Note: the PDK is modified. The flow below ran on ASAP7 with modified .lib files, in which the cells' delays, pin capacitances and power were randomly rescaled. The results are therefore not those of the original ASAP7. The other PDK files (.lef, .gds, wire RC) are unchanged.

## src/rtl/axilite_cfg_pkg.sv

```systemverilog
// Shared types and constants for the AXI-Lite configuration writer:
// FSM state encoding, BRESP codes and the error classification helper.
package axilite_cfg_pkg;

  typedef enum logic [1:0] {
    ST_IDLE  = 2'd0,
    ST_WRITE = 2'd1,
    ST_RESP  = 2'd2
  } state_e;

  localparam logic [1:0] RESP_OKAY   = 2'b00;
  localparam logic [1:0] RESP_EXOKAY = 2'b01;
  localparam logic [1:0] RESP_SLVERR = 2'b10;
  localparam logic [1:0] RESP_DECERR = 2'b11;

  // SLVERR and DECERR both carry bit 1 set; OKAY/EXOKAY do not.
  function automatic logic is_error(input logic [1:0] bresp);
    return bresp[1];
  endfunction

endpackage

```

## src/rtl/axilite_config_writer_sat_counter.sv

```systemverilog
// Saturating up-counter with synchronous clear; clear has priority over increment.
module sat_counter #(
  parameter int WIDTH = 16
) (
  input  logic             clk,
  input  logic             rst_n,
  input  logic             inc,
  input  logic             clr,
  output logic [WIDTH-1:0] count
);

  // NOTE: sequential state uses non-blocking assignments so every register
  // samples pre-edge values, independent of the order of always blocks.
  always_ff @(posedge clk or negedge rst_n) begin
    if (!rst_n) begin
      count <= '0;
    end else if (clr) begin
      count <= '0;
    end else if (inc && (count != '1)) begin
      count <= count + 1'b1;
    end
  end

endmodule

```

## src/rtl/axilite_config_writer.sv

```systemverilog
// Turns {addr, data} stream commands into single AXI-Lite writes, one
// outstanding at a time, and tracks completed-write and error counts.
module axilite_config_writer
  import axilite_cfg_pkg::*;
#(
  parameter int m_axilite_cfg_WIDTH      = 32,
  parameter int m_axilite_cfg_ADDR_WIDTH = 12,
  parameter int ERR_COUNT_WIDTH          = 16
) (
  input  logic                                                ap_clk,
  input  logic                                                ap_rst_n,
  input  logic [m_axilite_cfg_ADDR_WIDTH+m_axilite_cfg_WIDTH-1:0] s_axis_cmd_tdata,
  input  logic                                                s_axis_cmd_tvalid,
  output logic                                                s_axis_cmd_tready,
  output logic                                                m_axilite_cfg_awvalid,
  input  logic                                                m_axilite_cfg_awready,
  output logic [m_axilite_cfg_ADDR_WIDTH-1:0]                 m_axilite_cfg_awaddr,
  output logic                                                m_axilite_cfg_wvalid,
  input  logic                                                m_axilite_cfg_wready,
  output logic [m_axilite_cfg_WIDTH-1:0]                      m_axilite_cfg_wdata,
  output logic [m_axilite_cfg_WIDTH/8-1:0]                    m_axilite_cfg_wstrb,
  input  logic                                                m_axilite_cfg_bvalid,
  output logic                                                m_axilite_cfg_bready,
  input  logic [1:0]                                          m_axilite_cfg_bresp,
  input  logic                                                clr_counts,
  output logic                                                busy,
  output logic [31:0]                                         wr_count,
  output logic [ERR_COUNT_WIDTH-1:0]                          err_count,
  output logic [1:0]                                          last_bresp
);

  localparam int W = m_axilite_cfg_WIDTH;
  localparam int A = m_axilite_cfg_ADDR_WIDTH;

  state_e state, state_next;
  logic   init_done;
  logic   cmd_fire, aw_fire, w_fire, b_fire;

  assign cmd_fire = s_axis_cmd_tvalid && s_axis_cmd_tready;
  assign aw_fire  = m_axilite_cfg_awvalid && m_axilite_cfg_awready;
  assign w_fire   = m_axilite_cfg_wvalid && m_axilite_cfg_wready;
  assign b_fire   = (state == ST_RESP) && m_axilite_cfg_bvalid;

  // State register. init_done holds tready low until the first edge after reset.
  always_ff @(posedge ap_clk or negedge ap_rst_n) begin
    if (!ap_rst_n) begin
      state     <= ST_IDLE;
      init_done <= 1'b0;
    end else begin
      state     <= state_next;
      init_done <= 1'b1;
    end
  end

  // NOTE: the first assignment is a default for every path, so no latch is inferred.
  always_comb begin
    state_next = state;
    unique case (state)
      ST_IDLE:  if (cmd_fire) state_next = ST_WRITE;
      ST_WRITE: if ((!m_axilite_cfg_awvalid || m_axilite_cfg_awready) &&
                    (!m_axilite_cfg_wvalid  || m_axilite_cfg_wready))
                  state_next = ST_RESP;
      ST_RESP:  if (m_axilite_cfg_bvalid) state_next = ST_IDLE;
      default:  state_next = ST_IDLE;
    endcase
  end

  always_comb begin
    s_axis_cmd_tready    = (state == ST_IDLE) && init_done;
    busy                 = (state != ST_IDLE);
    m_axilite_cfg_bready = (state == ST_RESP);
    m_axilite_cfg_wstrb  = m_axilite_cfg_wvalid ? '1 : '0;
  end

  // Valids are plain registers so they never follow ready combinationally;
  // each channel retires on its own handshake.
  always_ff @(posedge ap_clk or negedge ap_rst_n) begin
    if (!ap_rst_n) begin
      m_axilite_cfg_awvalid <= 1'b0;
      m_axilite_cfg_wvalid  <= 1'b0;
      m_axilite_cfg_awaddr  <= '0;
      m_axilite_cfg_wdata   <= '0;
    end else if (cmd_fire) begin
      m_axilite_cfg_awvalid <= 1'b1;
      m_axilite_cfg_wvalid  <= 1'b1;
      m_axilite_cfg_awaddr  <= s_axis_cmd_tdata[A+W-1:W];
      m_axilite_cfg_wdata   <= s_axis_cmd_tdata[W-1:0];
    end else begin
      if (aw_fire) m_axilite_cfg_awvalid <= 1'b0;
      if (w_fire)  m_axilite_cfg_wvalid  <= 1'b0;
    end
  end

  always_ff @(posedge ap_clk or negedge ap_rst_n) begin
    if (!ap_rst_n) begin
      wr_count   <= '0;
      last_bresp <= RESP_OKAY;
    end else begin
      if (clr_counts)  wr_count <= '0;
      else if (b_fire) wr_count <= wr_count + 32'd1;
      if (b_fire) last_bresp <= m_axilite_cfg_bresp;
    end
  end

  sat_counter #(
    .WIDTH(ERR_COUNT_WIDTH)
  ) u_err_counter (
    .clk   (ap_clk),
    .rst_n (ap_rst_n),
    .inc   (b_fire && is_error(m_axilite_cfg_bresp)),
    .clr   (clr_counts),
    .count (err_count)
  );

endmodule

```

## config.mk

```make
export PLATFORM = asap7
export DESIGN_NAME = axilite_config_writer
export DESIGN_NICKNAME = d
export VERILOG_FILES = /design/src/rtl/axilite_cfg_pkg.sv /design/src/rtl/axilite_config_writer_sat_counter.sv /design/src/rtl/axilite_config_writer.sv
export SDC_FILE = /design/constraint.sdc
export NUM_CORES = 1
export LEC_CHECK = 0
export ABC_AREA = 1
export ABC_CLOCK_PERIOD_IN_PS = 230
export BUFFER_PORTS_ARGS = -buffer_cell BUFx2_ASAP7_75t_R
export CAP_MARGIN = 20
export CORE_MARGIN = 0.5
export CORE_UTILIZATION = 40
export CORNER = TC
export CTS_CLUSTER_SIZE = 25
export DETAILED_ROUTE_END_ITERATION = 10
export PLACE_DENSITY_LB_ADDON = 0.08
export SETUP_SLACK_MARGIN = 10.0
export SYNTH_ARGS = -nofsm -noshare
export SYNTH_HDL_FRONTEND = slang
export SYNTH_SLANG_ARGS = --single-unit
export TC_NLDM_LIB_FILES = /design/modified/asap7sc7p5t_AO_RVT_TT_nldm_211120.lib /design/modified/asap7sc7p5t_INVBUF_RVT_TT_nldm_220122.lib /design/modified/asap7sc7p5t_OA_RVT_TT_nldm_211120.lib /design/modified/asap7sc7p5t_SIMPLE_RVT_TT_nldm_211120.lib /design/modified/asap7sc7p5t_SEQ_RVT_TT_nldm_220123.lib
```

## constraint.sdc

```tcl
# times in ps, capacitances in fF
create_clock -name ap_clk -period 230 [get_ports ap_clk]
set_input_delay 46 -clock ap_clk [delete_from_list [all_inputs] [get_ports ap_clk]]
set_output_delay 46 -clock ap_clk [all_outputs]
set_load 1 [all_outputs]
```

## asap7_excerpts/config.mk

```make
# Some lines of asap7/config.mk
# The design's config.mk overrides what is set with ?=.
export DONT_USE_CELLS          = *x1p*_ASAP7* *xp*_ASAP7*
export DONT_USE_CELLS          += SDF* ICG*
export MIN_ROUTING_LAYER       ?= M2
export MIN_CLK_ROUTING_LAYER   ?= M4
export MAX_ROUTING_LAYER       ?= M7
```

## asap7_excerpts/tech.lef

```lef
# Some lines of asap7/lef/asap7_tech_1x_201209.lef
LAYER M2
  TYPE ROUTING ;
  DIRECTION HORIZONTAL ;
  WIDTH 0.018 ;
  PITCH 0.045 0.036 ;
END M2
LAYER M3
  TYPE ROUTING ;
  DIRECTION VERTICAL ;
  PITCH 0.036 ;
  WIDTH 0.018 ;
END M3
LAYER M4
  TYPE ROUTING ;
  DIRECTION HORIZONTAL ;
  PITCH 0.048 ;
  WIDTH 0.024 ;
END M4
LAYER M5
  TYPE ROUTING ;
  DIRECTION VERTICAL ;
  PITCH 0.048 ;
  WIDTH 0.024 ;
END M5
LAYER M6
  TYPE ROUTING ;
  DIRECTION HORIZONTAL ;
  PITCH 0.064 ;
  WIDTH 0.032 ;
END M6
LAYER M7
  TYPE ROUTING ;
  DIRECTION VERTICAL ;
  PITCH 0.064 ;
  WIDTH 0.032 ;
  TYPE ROUTING ;
  DIRECTION VERTICAL ;
END M7
# Some lines of asap7/lef/asap7sc7p5t_28_R_1x_220121a.lef
SITE asap7sc7p5t
  CLASS CORE ;
  SIZE 0.054 BY 0.270 ;
END asap7sc7p5t
```

## asap7_excerpts/setRC.tcl

```tcl
# Some lines of asap7/setRC.tcl
# Resistance in kohm and capacitance in fF, per um of wire. Final timing uses extracted values instead.
set_layer_rc -layer M2 -resistance 4.62311E-02 -capacitance 1.84542E-01
set_layer_rc -layer M3 -resistance 3.63251E-02 -capacitance 1.53955E-01
set_layer_rc -layer M4 -resistance 2.03083E-02 -capacitance 1.89434E-01
set_layer_rc -layer M5 -resistance 1.93005E-02 -capacitance 1.71593E-01
set_layer_rc -layer M6 -resistance 1.18619E-02 -capacitance 1.76146E-01
set_layer_rc -layer M7 -resistance 1.25311E-02 -capacitance 1.47030E-01
set_wire_rc -signal -resistance 3.23151E-02 -capacitance 1.73323E-01
set_wire_rc -clock -resistance 5.13971E-02 -capacitance 1.44549E-01
```

## asap7_excerpts/modified/cells.lib

```liberty
/* Modified .lib (not the original ASAP7 values) */
/* An excerpt, not the whole library; the values are the modified ones that the flow read. Cells:
   for some kinds of gate, the type with the most instances after synthesis. Some cells of the worst
   setup path after synthesis are included. Delay tables are given for some arcs of that path, cut
   to the rows and columns near its slews and loads. Where several tables fit an arc's edges, the
   slowest sets its delay; tables that set no delay on this path are left out. Further tables are
   examples, with their first few index points only. All files have the units and conditions of the
   first. Other cells, attributes and tables are omitted. */
/* /design/modified/asap7sc7p5t_AO_RVT_TT_nldm_211120.lib (modified) */
library (asap7sc7p5t_AO_RVT_TT_nldm_211120) {
  delay_model : table_lookup;
  capacitive_load_unit (1,ff);
  leakage_power_unit : "1pW";
  time_unit : "1ps";
  voltage_unit : "1V";
  nom_voltage : 0.7;
  lu_table_template (delay_template_7x7_x1) {
    variable_1 : input_net_transition;
    variable_2 : total_output_net_capacitance;
  }
  cell (AO21x1_ASAP7_75t_R) {
    area : 0.08748;
    leakage_power () {
      value : 120.12;
    }
    pin (Y) {
      direction : output;
      function : "(A1 * A2) + (B)";
      timing () {
        related_pin : "A1";
        timing_sense : positive_unate;
        timing_type : combinational;
        cell_rise (delay_template_7x7_x1) {
          index_1 ("5, 10");
          index_2 ("0.72, 1.44, 2.88");
          values ( \
            "21.3722, 25.567, 33.1894", \
            "22.7923, 26.9851, 34.6005" \
          );
        }
      }
    }
    pin (A1) {
      direction : input;
      capacitance : 0.422579;
      rise_capacitance : 0.422579;
      fall_capacitance : 0.416084;
    }
    pin (A2) {
      direction : input;
      capacitance : 0.433215;
      rise_capacitance : 0.433215;
      fall_capacitance : 0.432904;
    }
    pin (B) {
      direction : input;
      capacitance : 0.43376;
      rise_capacitance : 0.429028;
      fall_capacitance : 0.43376;
    }
  }
}
/* /design/modified/asap7sc7p5t_INVBUF_RVT_TT_nldm_220122.lib (modified) */
library (asap7sc7p5t_INVBUF_RVT_TT_nldm_211120) {
  lu_table_template (delay_template_7x7_x1) {
    variable_1 : input_net_transition;
    variable_2 : total_output_net_capacitance;
  }
  power_lut_template (power_template_7x7_x1) {
    variable_1 : input_transition_time;
    variable_2 : total_output_net_capacitance;
  }
  cell (BUFx3_ASAP7_75t_R) {
    area : 0.08748;
    leakage_power () {
      value : 415.411;
    }
    pin (Y) {
      direction : output;
      function : "A";
    }
    pin (A) {
      direction : input;
      capacitance : 0.528856;
      rise_capacitance : 0.528856;
      fall_capacitance : 0.528835;
    }
  }
  cell (BUFx6f_ASAP7_75t_R) {
    area : 0.1458;
    pin (Y) {
      direction : output;
      function : "A";
      timing () {
        related_pin : "A";
        timing_sense : positive_unate;
        timing_type : combinational;
        cell_rise (delay_template_7x7_x1) {
          index_1 ("10, 20, 40");
          index_2 ("2.88, 5.76");
          values ( \
            "17.7335, 20.3433", \
            "21.3035, 23.9028", \
            "26.6871, 29.366" \
          );
        }
      }
    }
    pin (A) {
      direction : input;
      capacitance : 1.01041;
      rise_capacitance : 1.00942;
      fall_capacitance : 1.01041;
    }
  }
  cell (INVx1_ASAP7_75t_R) {
    area : 0.04374;
    leakage_power () {
      value : 53.7167;
    }
    pin (Y) {
      direction : output;
      function : "!A";
      internal_power () {
        related_pin : "A";
        rise_power (power_template_7x7_x1) {
          index_1 ("5, 10");
          index_2 ("0.72, 1.44, 2.88");
          values ( \
            "0.164128, 0.168422, 0.171323", \
            "0.15692, 0.160971, 0.162212" \
          );
        }
      }
    }
    pin (A) {
      direction : input;
      capacitance : 0.483544;
      rise_capacitance : 0.483544;
      fall_capacitance : 0.483325;
    }
  }
  cell (INVx5_ASAP7_75t_R) {
    area : 0.10206;
    pin (Y) {
      direction : output;
      function : "!A";
      timing () {
        related_pin : "A";
        timing_sense : negative_unate;
        timing_type : combinational;
        cell_fall (delay_template_7x7_x1) {
          index_1 ("20, 40");
          index_2 ("2.88, 5.76, 11.52");
          values ( \
            "8.63911, 11.4286, 15.7369", \
            "11.2581, 15.1624, 21.0879" \
          );
        }
      }
    }
    pin (A) {
      direction : input;
      capacitance : 2.26784;
      rise_capacitance : 2.26742;
      fall_capacitance : 2.26784;
    }
  }
}
/* /design/modified/asap7sc7p5t_OA_RVT_TT_nldm_211120.lib (modified) */
library (asap7sc7p5t_OA_RVT_TT_nldm_211120) {
  lu_table_template (delay_template_7x7_x1) {
    variable_1 : input_net_transition;
    variable_2 : total_output_net_capacitance;
  }
  cell (OA21x2_ASAP7_75t_R) {
    area : 0.10206;
    pin (Y) {
      direction : output;
      function : "(A1 * B) + (A2 * B)";
      timing () {
        related_pin : "B";
        timing_sense : positive_unate;
        timing_type : combinational;
        when : "(A1 * !A2)";
        cell_rise (delay_template_7x7_x1) {
          index_1 ("5, 10");
          index_2 ("1.44, 2.88, 5.76");
          values ( \
            "26.3693, 30.8193, 38.5381", \
            "27.7618, 32.2097, 39.9452" \
          );
        }
      }
    }
    pin (A1) {
      direction : input;
      capacitance : 0.399372;
      rise_capacitance : 0.393944;
      fall_capacitance : 0.399372;
    }
    pin (A2) {
      direction : input;
      capacitance : 0.421122;
      rise_capacitance : 0.420425;
      fall_capacitance : 0.421122;
    }
    pin (B) {
      direction : input;
      capacitance : 0.412311;
      rise_capacitance : 0.412311;
      fall_capacitance : 0.40688;
    }
  }
  cell (OAI21x1_ASAP7_75t_R) {
    area : 0.11664;
    leakage_power () {
      value : 148.49;
    }
    pin (Y) {
      direction : output;
      function : "(!A1 * !A2) + (!B)";
    }
    pin (A1) {
      direction : input;
      capacitance : 0.800928;
      rise_capacitance : 0.800928;
      fall_capacitance : 0.789876;
    }
    pin (A2) {
      direction : input;
      capacitance : 0.685798;
      rise_capacitance : 0.685798;
      fall_capacitance : 0.685744;
    }
    pin (B) {
      direction : input;
      capacitance : 0.900497;
      rise_capacitance : 0.898956;
      fall_capacitance : 0.900497;
    }
  }
}
/* /design/modified/asap7sc7p5t_SIMPLE_RVT_TT_nldm_211120.lib (modified) */
library (asap7sc7p5t_SIMPLE_RVT_TT_nldm_211120) {
  lu_table_template (delay_template_7x7_x1) {
    variable_1 : input_net_transition;
    variable_2 : total_output_net_capacitance;
  }
  power_lut_template (power_template_7x7_x1) {
    variable_1 : input_transition_time;
    variable_2 : total_output_net_capacitance;
  }
  cell (AND3x1_ASAP7_75t_R) {
    area : 0.08748;
    leakage_power () {
      value : 204.543;
    }
    pin (Y) {
      direction : output;
      function : "(A * B * C)";
      timing () {
        related_pin : "A";
        timing_sense : positive_unate;
        timing_type : combinational;
        cell_rise (delay_template_7x7_x1) {
          index_1 ("5, 10");
          index_2 ("0.72, 1.44, 2.88");
          values ( \
            "17.9606, 21.0622, 26.3664", \
            "19.0232, 22.1635, 27.4069" \
          );
        }
      }
    }
    pin (A) {
      direction : input;
      capacitance : 0.595653;
      rise_capacitance : 0.594993;
      fall_capacitance : 0.595653;
    }
    pin (B) {
      direction : input;
      capacitance : 0.558545;
      rise_capacitance : 0.558545;
      fall_capacitance : 0.546512;
    }
    pin (C) {
      direction : input;
      capacitance : 0.557813;
      rise_capacitance : 0.557813;
      fall_capacitance : 0.54467;
    }
  }
  cell (NAND2x1_ASAP7_75t_R) {
    area : 0.08748;
    leakage_power () {
      value : 96.7096;
    }
    pin (Y) {
      direction : output;
      function : "(!A) + (!B)";
    }
    pin (A) {
      direction : input;
      capacitance : 0.693128;
      rise_capacitance : 0.693128;
      fall_capacitance : 0.66778;
    }
    pin (B) {
      direction : input;
      capacitance : 0.693232;
      rise_capacitance : 0.69219;
      fall_capacitance : 0.693232;
    }
  }
  cell (NAND2x2_ASAP7_75t_R) {
    area : 0.1458;
    pin (Y) {
      direction : output;
      function : "(!A) + (!B)";
      timing () {
        related_pin : "B";
        timing_sense : negative_unate;
        timing_type : combinational;
        cell_rise (delay_template_7x7_x1) {
          index_1 ("10, 20, 40");
          index_2 ("5.76, 11.52");
          values ( \
            "17.4924, 28.0458", \
            "20.7493, 31.2568", \
            "27.3747, 38.2307" \
          );
        }
      }
    }
    pin (A) {
      direction : input;
      capacitance : 1.34543;
      rise_capacitance : 1.34543;
      fall_capacitance : 1.29328;
    }
    pin (B) {
      direction : input;
      capacitance : 1.42766;
      rise_capacitance : 1.4267;
      fall_capacitance : 1.42766;
    }
  }
  cell (NOR2x1_ASAP7_75t_R) {
    area : 0.08748;
    leakage_power () {
      value : 116.529;
    }
    pin (Y) {
      direction : output;
      function : "(!A * !B)";
      timing () {
        related_pin : "B";
        timing_sense : negative_unate;
        timing_type : combinational;
        cell_rise (delay_template_7x7_x1) {
          index_1 ("5, 10");
          index_2 ("0.72, 1.44");
          values ( \
            "6.08275, 8.26055", \
            "7.18795, 9.41976" \
          );
        }
      }
      internal_power () {
        related_pin : "B";
        rise_power (power_template_7x7_x1) {
          index_1 ("5, 10");
          index_2 ("0.72, 1.44");
          values ( \
            "0.301067, 0.306967", \
            "0.291522, 0.300601" \
          );
        }
      }
    }
    pin (A) {
      direction : input;
      capacitance : 0.811102;
      rise_capacitance : 0.780632;
      fall_capacitance : 0.811102;
    }
    pin (B) {
      direction : input;
      capacitance : 0.823916;
      rise_capacitance : 0.823916;
      fall_capacitance : 0.821915;
    }
  }
  cell (OR2x2_ASAP7_75t_R) {
    area : 0.08748;
    leakage_power () {
      value : 256.818;
    }
    pin (Y) {
      direction : output;
      function : "(A) + (B)";
      timing () {
        related_pin : "A";
        timing_sense : positive_unate;
        timing_type : combinational;
        cell_rise (delay_template_7x7_x1) {
          index_1 ("5, 10, 20");
          index_2 ("1.44, 2.88");
          values ( \
            "17.5687, 20.7722", \
            "19.2439, 22.4625", \
            "22.4414, 25.6185" \
          );
        }
      }
    }
    pin (A) {
      direction : input;
      capacitance : 0.445911;
      rise_capacitance : 0.436003;
      fall_capacitance : 0.445911;
    }
    pin (B) {
      direction : input;
      capacitance : 0.458272;
      rise_capacitance : 0.458272;
      fall_capacitance : 0.457212;
    }
  }
  cell (TIEHIx1_ASAP7_75t_R) {
    area : 0.04374;
    leakage_power () {
      value : 0.99959;
    }
    pin (H) {
      direction : output;
      function : "1";
    }
  }
  cell (XOR2x2_ASAP7_75t_R) {
    area : 0.16038;
    leakage_power () {
      value : 356.55;
    }
    pin (Y) {
      direction : output;
      function : "(A * !B) + (!A * B)";
      timing () {
        related_pin : "A";
        timing_sense : positive_unate;
        timing_type : combinational;
        when : "!B";
        cell_rise (delay_template_7x7_x1) {
          index_1 ("5, 10");
          index_2 ("1.44, 2.88, 5.76");
          values ( \
            "24.8611, 29.0774, 36.3035", \
            "26.163, 30.3765, 37.6025" \
          );
        }
      }
    }
    pin (A) {
      direction : input;
      capacitance : 0.635378;
      rise_capacitance : 0.579011;
      fall_capacitance : 0.635378;
    }
    pin (B) {
      direction : input;
      capacitance : 0.670701;
      rise_capacitance : 0.670701;
      fall_capacitance : 0.665393;
    }
  }
}
/* /design/modified/asap7sc7p5t_SEQ_RVT_TT_nldm_220123.lib (modified) */
library (asap7sc7p5t_SEQ_RVT_TT_nldm_220123) {
  lu_table_template (delay_template_7x7) {
    variable_1 : input_net_transition;
    variable_2 : total_output_net_capacitance;
  }
  power_lut_template (passive_power_template_7x1) {
    variable_1 : input_transition_time;
  }
  cell (DFFASRHQNx1_ASAP7_75t_R) {
    area : 0.37908;
    leakage_power () {
      value : 432.832;
    }
    pin (QN) {
      direction : output;
      function : "IQN";
      timing () {
        related_pin : "CLK";
        timing_sense : non_unate;
        timing_type : rising_edge;
        cell_fall (delay_template_7x7) {
          index_1 ("5, 10");
          index_2 ("0.72, 1.44, 2.88");
          values ( \
            "61.2101, 68.0156, 78.6428", \
            "63.2125, 70.0337, 80.6661" \
          );
        }
      }
    }
    pin (CLK) {
      direction : input;
      capacitance : 0.370319;
      rise_capacitance : 0.370319;
      fall_capacitance : 0.368877;
      internal_power () {
        when : "(!D * !RESETN * !SETN * !QN)";
        rise_power (passive_power_template_7x1) {
          index_1 ("5, 10, 20");
          values ( \
            "0.288375, 0.285237, 0.279966" \
          );
        }
      }
    }
    pin (D) {
      direction : input;
      capacitance : 0.449343;
      rise_capacitance : 0.449343;
      fall_capacitance : 0.447004;
    }
    pin (RESETN) {
      direction : input;
      capacitance : 0.591832;
      rise_capacitance : 0.591832;
      fall_capacitance : 0.589859;
    }
    pin (SETN) {
      direction : input;
      capacitance : 0.86356;
      rise_capacitance : 0.861792;
      fall_capacitance : 0.86356;
    }
    ff (IQN,IQNN) {
      clear : "!SETN";
      clocked_on : "CLK";
      next_state : "!D";
      preset : "!RESETN";
    }
  }
}
```

(results with the modified .lib)
# Cells and area after synthesis, for the excerpt's cell types
# synth_cell_usage
lib_cell,n,total_area_um2
NOR2x1,118,10.323
INVx1,118,5.161
DFFASRHQNx1,99,37.529
NAND2x1,58,5.074
AND3x1,52,4.549
AO21x1,47,4.112
BUFx3,40,3.499
OAI21x1,16,1.866
NAND2x2,8,1.166
XOR2x2,5,0.802
OA21x2,3,0.306
BUFx6f,2,0.292
INVx5,1,0.102
OR2x2,1,0.087
TIEHIx1,1,0.044
other types (16),126,16.709
total,695,91.621

# Slew, load and delay along the worst setup path after synthesis
# Ideal clock, no wire load.
# synth_launch
path_kind,reg-to-reg
launch_clk_at_ps,0.0
# synth_path_arcs
lib_cell,pins,edges,input_slew_ps,load_fF,cell_delay_ps
DFFASRHQNx1,CLK->QN,rise->fall,0.0,2.36,72.8
INVx2,A->Y,fall->rise,40.2,2.19,16.9
NOR2x2,B->Y,rise->fall,19.2,4.15,12.5
NAND2x2,B->Y,fall->rise,20.9,8.19,25.5
INVx5,A->Y,rise->fall,38.9,6.03,15.2
NAND2x2,A->Y,fall->rise,16.7,1.62,13.5
INVx2,A->Y,rise->fall,15.1,1.52,8.3
NOR2x1,B->Y,fall->rise,8.5,0.41,5.9
OA21x2,B->Y,rise->rise,7.0,1.01,25.6
BUFx6f,A->Y,rise->rise,12.6,0.45,16.5
# synth_path_end
arrival_time_ps,212.6
t_required_ps,208.6
slack_ps,-4.0

(results with the modified .lib)
==> results.cfg <==
[synth]
yosys.cell_types.count = 31
syn_inst = 695
synthTopCellsByArea = DFFASRHQNx1 (41%), NOR2x1 (11%), NOR3x1 (6.8%), INVx1 (5.6%), NAND2x1 (5.5%)
ys.flop_type = DFFASRHQNx1
synthArstFlopShare = 1.00
synth_top_area_frac = 0.410
ys_seq_elements = 99
ys_top_cells_by_count = INVx1 (118), NOR2x1 (118), DFFASRHQNx1 (99)
syn_area_um2 = 91.6
yosysSeqAreaShare = 0.410
yosys_warnings = 1
synth_area_leader_cell = DFFASRHQNx1
syn_avg_cell_area_um2 = 0.132

[clocking]
clk_pin_slew_ps = 32
clockBufferDepth = 2
htreeDepth = 3
numCtsBuffers = 9
cts_sinks = 99
clk_latency_ps = 72
cts_root_buf = BUFx4
cts_tree = done

[timing]
rsz0062_at_grt = yes
timing.fmax_mhz = 3780
min_period_ps = 265
drv_slew = 0
skew_ps = 5.81
worstMarginPinSlew_ps = 120
hold_viol_final = 0
fin_ws_ps = -34.9
finalSetupViolations = 137
slew_headroom = 0.624
fin_crit_sh = 1.15

[floorplanning]
die_w_um = 16.1
core_area_um2 = 224
rows = 55
num_io_pins = 156
start_util = 0.410
die_h_um = 16.1
dieArea_um2 = 260

[setup_path]
cp_cell_sequence = BUFx3 -> NAND2x2 -> NOR2x2 -> BUFx6f
slowest_delay_ps = 79
crit_path_start_kind = flop
worstSetupEndpointType = primary output
crit_fanout = 2
critPathBufInv = 2
critPathTopFamily = flip-flops
crit_type = flop to primary output
cp.required_ps = 184
worst_ep_arrival_time_ps = 219
cpMaxStageDelayCell = DFFASRHQNx1

[global_route]
grt_usage = 0.100
overflow = 0
grt_pass1_wl_mm = 3.38
grt_max_degree = 31
grt_pass1_vias = 7109

[routing]
drc = 0
antenna_left = 0
m4_length_um = 152
drt-initial-drc-count = 87
vias_per_cell = 5.79
drt_pass1_iterations = 3
routed_wl_mm = 2.12
wl_m3_mm = 1.07
post_drt_wl_per_cell_um = 1.69
vias = 7258
drt-m2-wl_um = 823

[power]
leakagePower_nw = 216
ir_worst_vdd_mv = 3.70
p_total_mw = 1.52
p_per_area_nw_per_um2 = 11200

[final_layout]
multi_input_comb_area_um2 = 45.0
nets = 1191
syn_to_final_growth_pct = 48.7
post_route_cells_drive_above_1_share = 0.472
finish.instance_area_um2 = 136
ff_latch_area_um2 = 37.5
fillCellCount = 1217
n_antenna_cell = 0

[place]
dpl_cell_area_um2 = 109
globalplace.congestion = 0.556
io_buffer_count = 155
dp_hpwl_mm = 1.45

[outcome]
violations = negative setup slack
status = finished, violations left

[worst_hold_path]
hold_path.class = primary input to flop

[flow_run]
maxCapViolations = 0
area by class of cell:
class                   count  share of cell area
tie cells                 100              0.0321
well taps                 110              0.0235
flip-flops and latches     99               0.276
repair inverters            7             0.00653
clock inverters             7              0.0106
multi-input cells         398               0.331
inverters                 124              0.0460
repair buffers            399               0.268
clock buffers               9             0.00674
registers in the layout (all words and copies together) (netlist names):
| name | cells |
|---|---|
| init_done | 1 |
| last_bresp | 2 |
| m_axilite_cfg_awaddr | 12 |
| m_axilite_cfg_awvalid | 1 |
| m_axilite_cfg_wdata | 32 |
| m_axilite_cfg_wvalid | 1 |
| state | 2 |
| u_err_counter.count | 16 |
| wr_count | 32 |
final timing paths:
check                                                    start                                  end  slack, ps  cells past startpoint
min reg2reg                m_axilite_cfg_wdata[29]$_DFFE_PN0P_  m_axilite_cfg_wdata[29]$_DFFE_PN0P_         78                      2
max                                       state[0]$_DFFE_PN0P_                    s_axis_cmd_tready        -35                      4
max in group asynchronous                             ap_rst_n   m_axilite_cfg_wdata[1]$_DFFE_PN0P_        123                      5
max reg2reg                               state[1]$_DFFE_PN0P_              wr_count[3]$_DFFE_PN0P_        -31                      8
min                                       m_axilite_cfg_bvalid            last_bresp[0]$_DFFE_PN0P_         11                      3
min in group asynchronous                             ap_rst_n   m_axilite_cfg_wdata[6]$_DFFE_PN0P_         14                      4
per-layer routing:
metal,track usage,part of all wire,vias up
M1,-,-,2853
M4,0.0297,0.072,85
M6,0,0,0
M2,0.227,0.39,3952
M7,0,0,-
M5,0.0272,0.033,0
M3,0.206,0.51,368
through the flow:
stage | hold WS [ps] | TNS (ps) | util | std cells | setup WS [ps]
after CTS | 0.00275 | -2760 | 0.591 | 1212 | -48.2
final | 10.5 | -2077 | 0.609 | 1253 | -34.9
after detailed placement | 56.8 | -2.83 | 0.486 | 1033 | -1.46
after global placement | 56.2 | 0 | 0.486 | 1033 | 2.74
after global routing | 6.10 | -3634 | 0.609 | 1253 | -46.6
after floorplan | 21.2 | -34.1 | - | 794 | -2.70
kinds of logic after synthesis:
group / count (synthesis) / share of synthesized area
AOI/OAI and AO/OA: 71 / 0.0756
buffers and inverters: 198 / 0.140
other: 1 / 0.000477
and+or+nand+nor: 321 / 0.366
DFF: 99 / 0.410
xor gates and xnor gates: 5 / 0.00875
cells in the final DEF, fill, tap and decap left out, drive strengths merged, types with 3 or more instances in the layout:
master / n
OA21: 3
CKINVDC: 3
XOR2: 5
DFFASRHQN: 99
OAI21: 16
AO21: 47
TIEHI: 100
INV: 135
AND2: 14
NOR2: 124
AND3: 53
NAND2: 66
NOR3: 39
BUF: 408
AOI21: 4
NAND3: 23
power by group:
part	internal, mW	total (mW)	switching, mW
registers	0.590	0.622	0.0322
logic	0.340	0.639	0.298
clock network	0.0853	0.261	0.176
worst reg2reg max path, stage by stage, from the launching register on:
cell         delay, ps
DFFASRHQNx1         77
BUFx3               28
NOR2x2               8
BUFx6f              18
NAND2x2             16
BUFx6f              27
BUFx12f             19
OR3x1               30
AOI21x1             16
timing repair:
action,4_1_cts,5_1_grt
hold buffers,32,22
hold endpoints to repair,57,22
pin swaps,41,29
resized for setup,233,18
cloned,11,0
endpoints found under the setup margin,183,200
setup buffers,120,21
No activity file was read; power rests on OpenSTA's default activity.
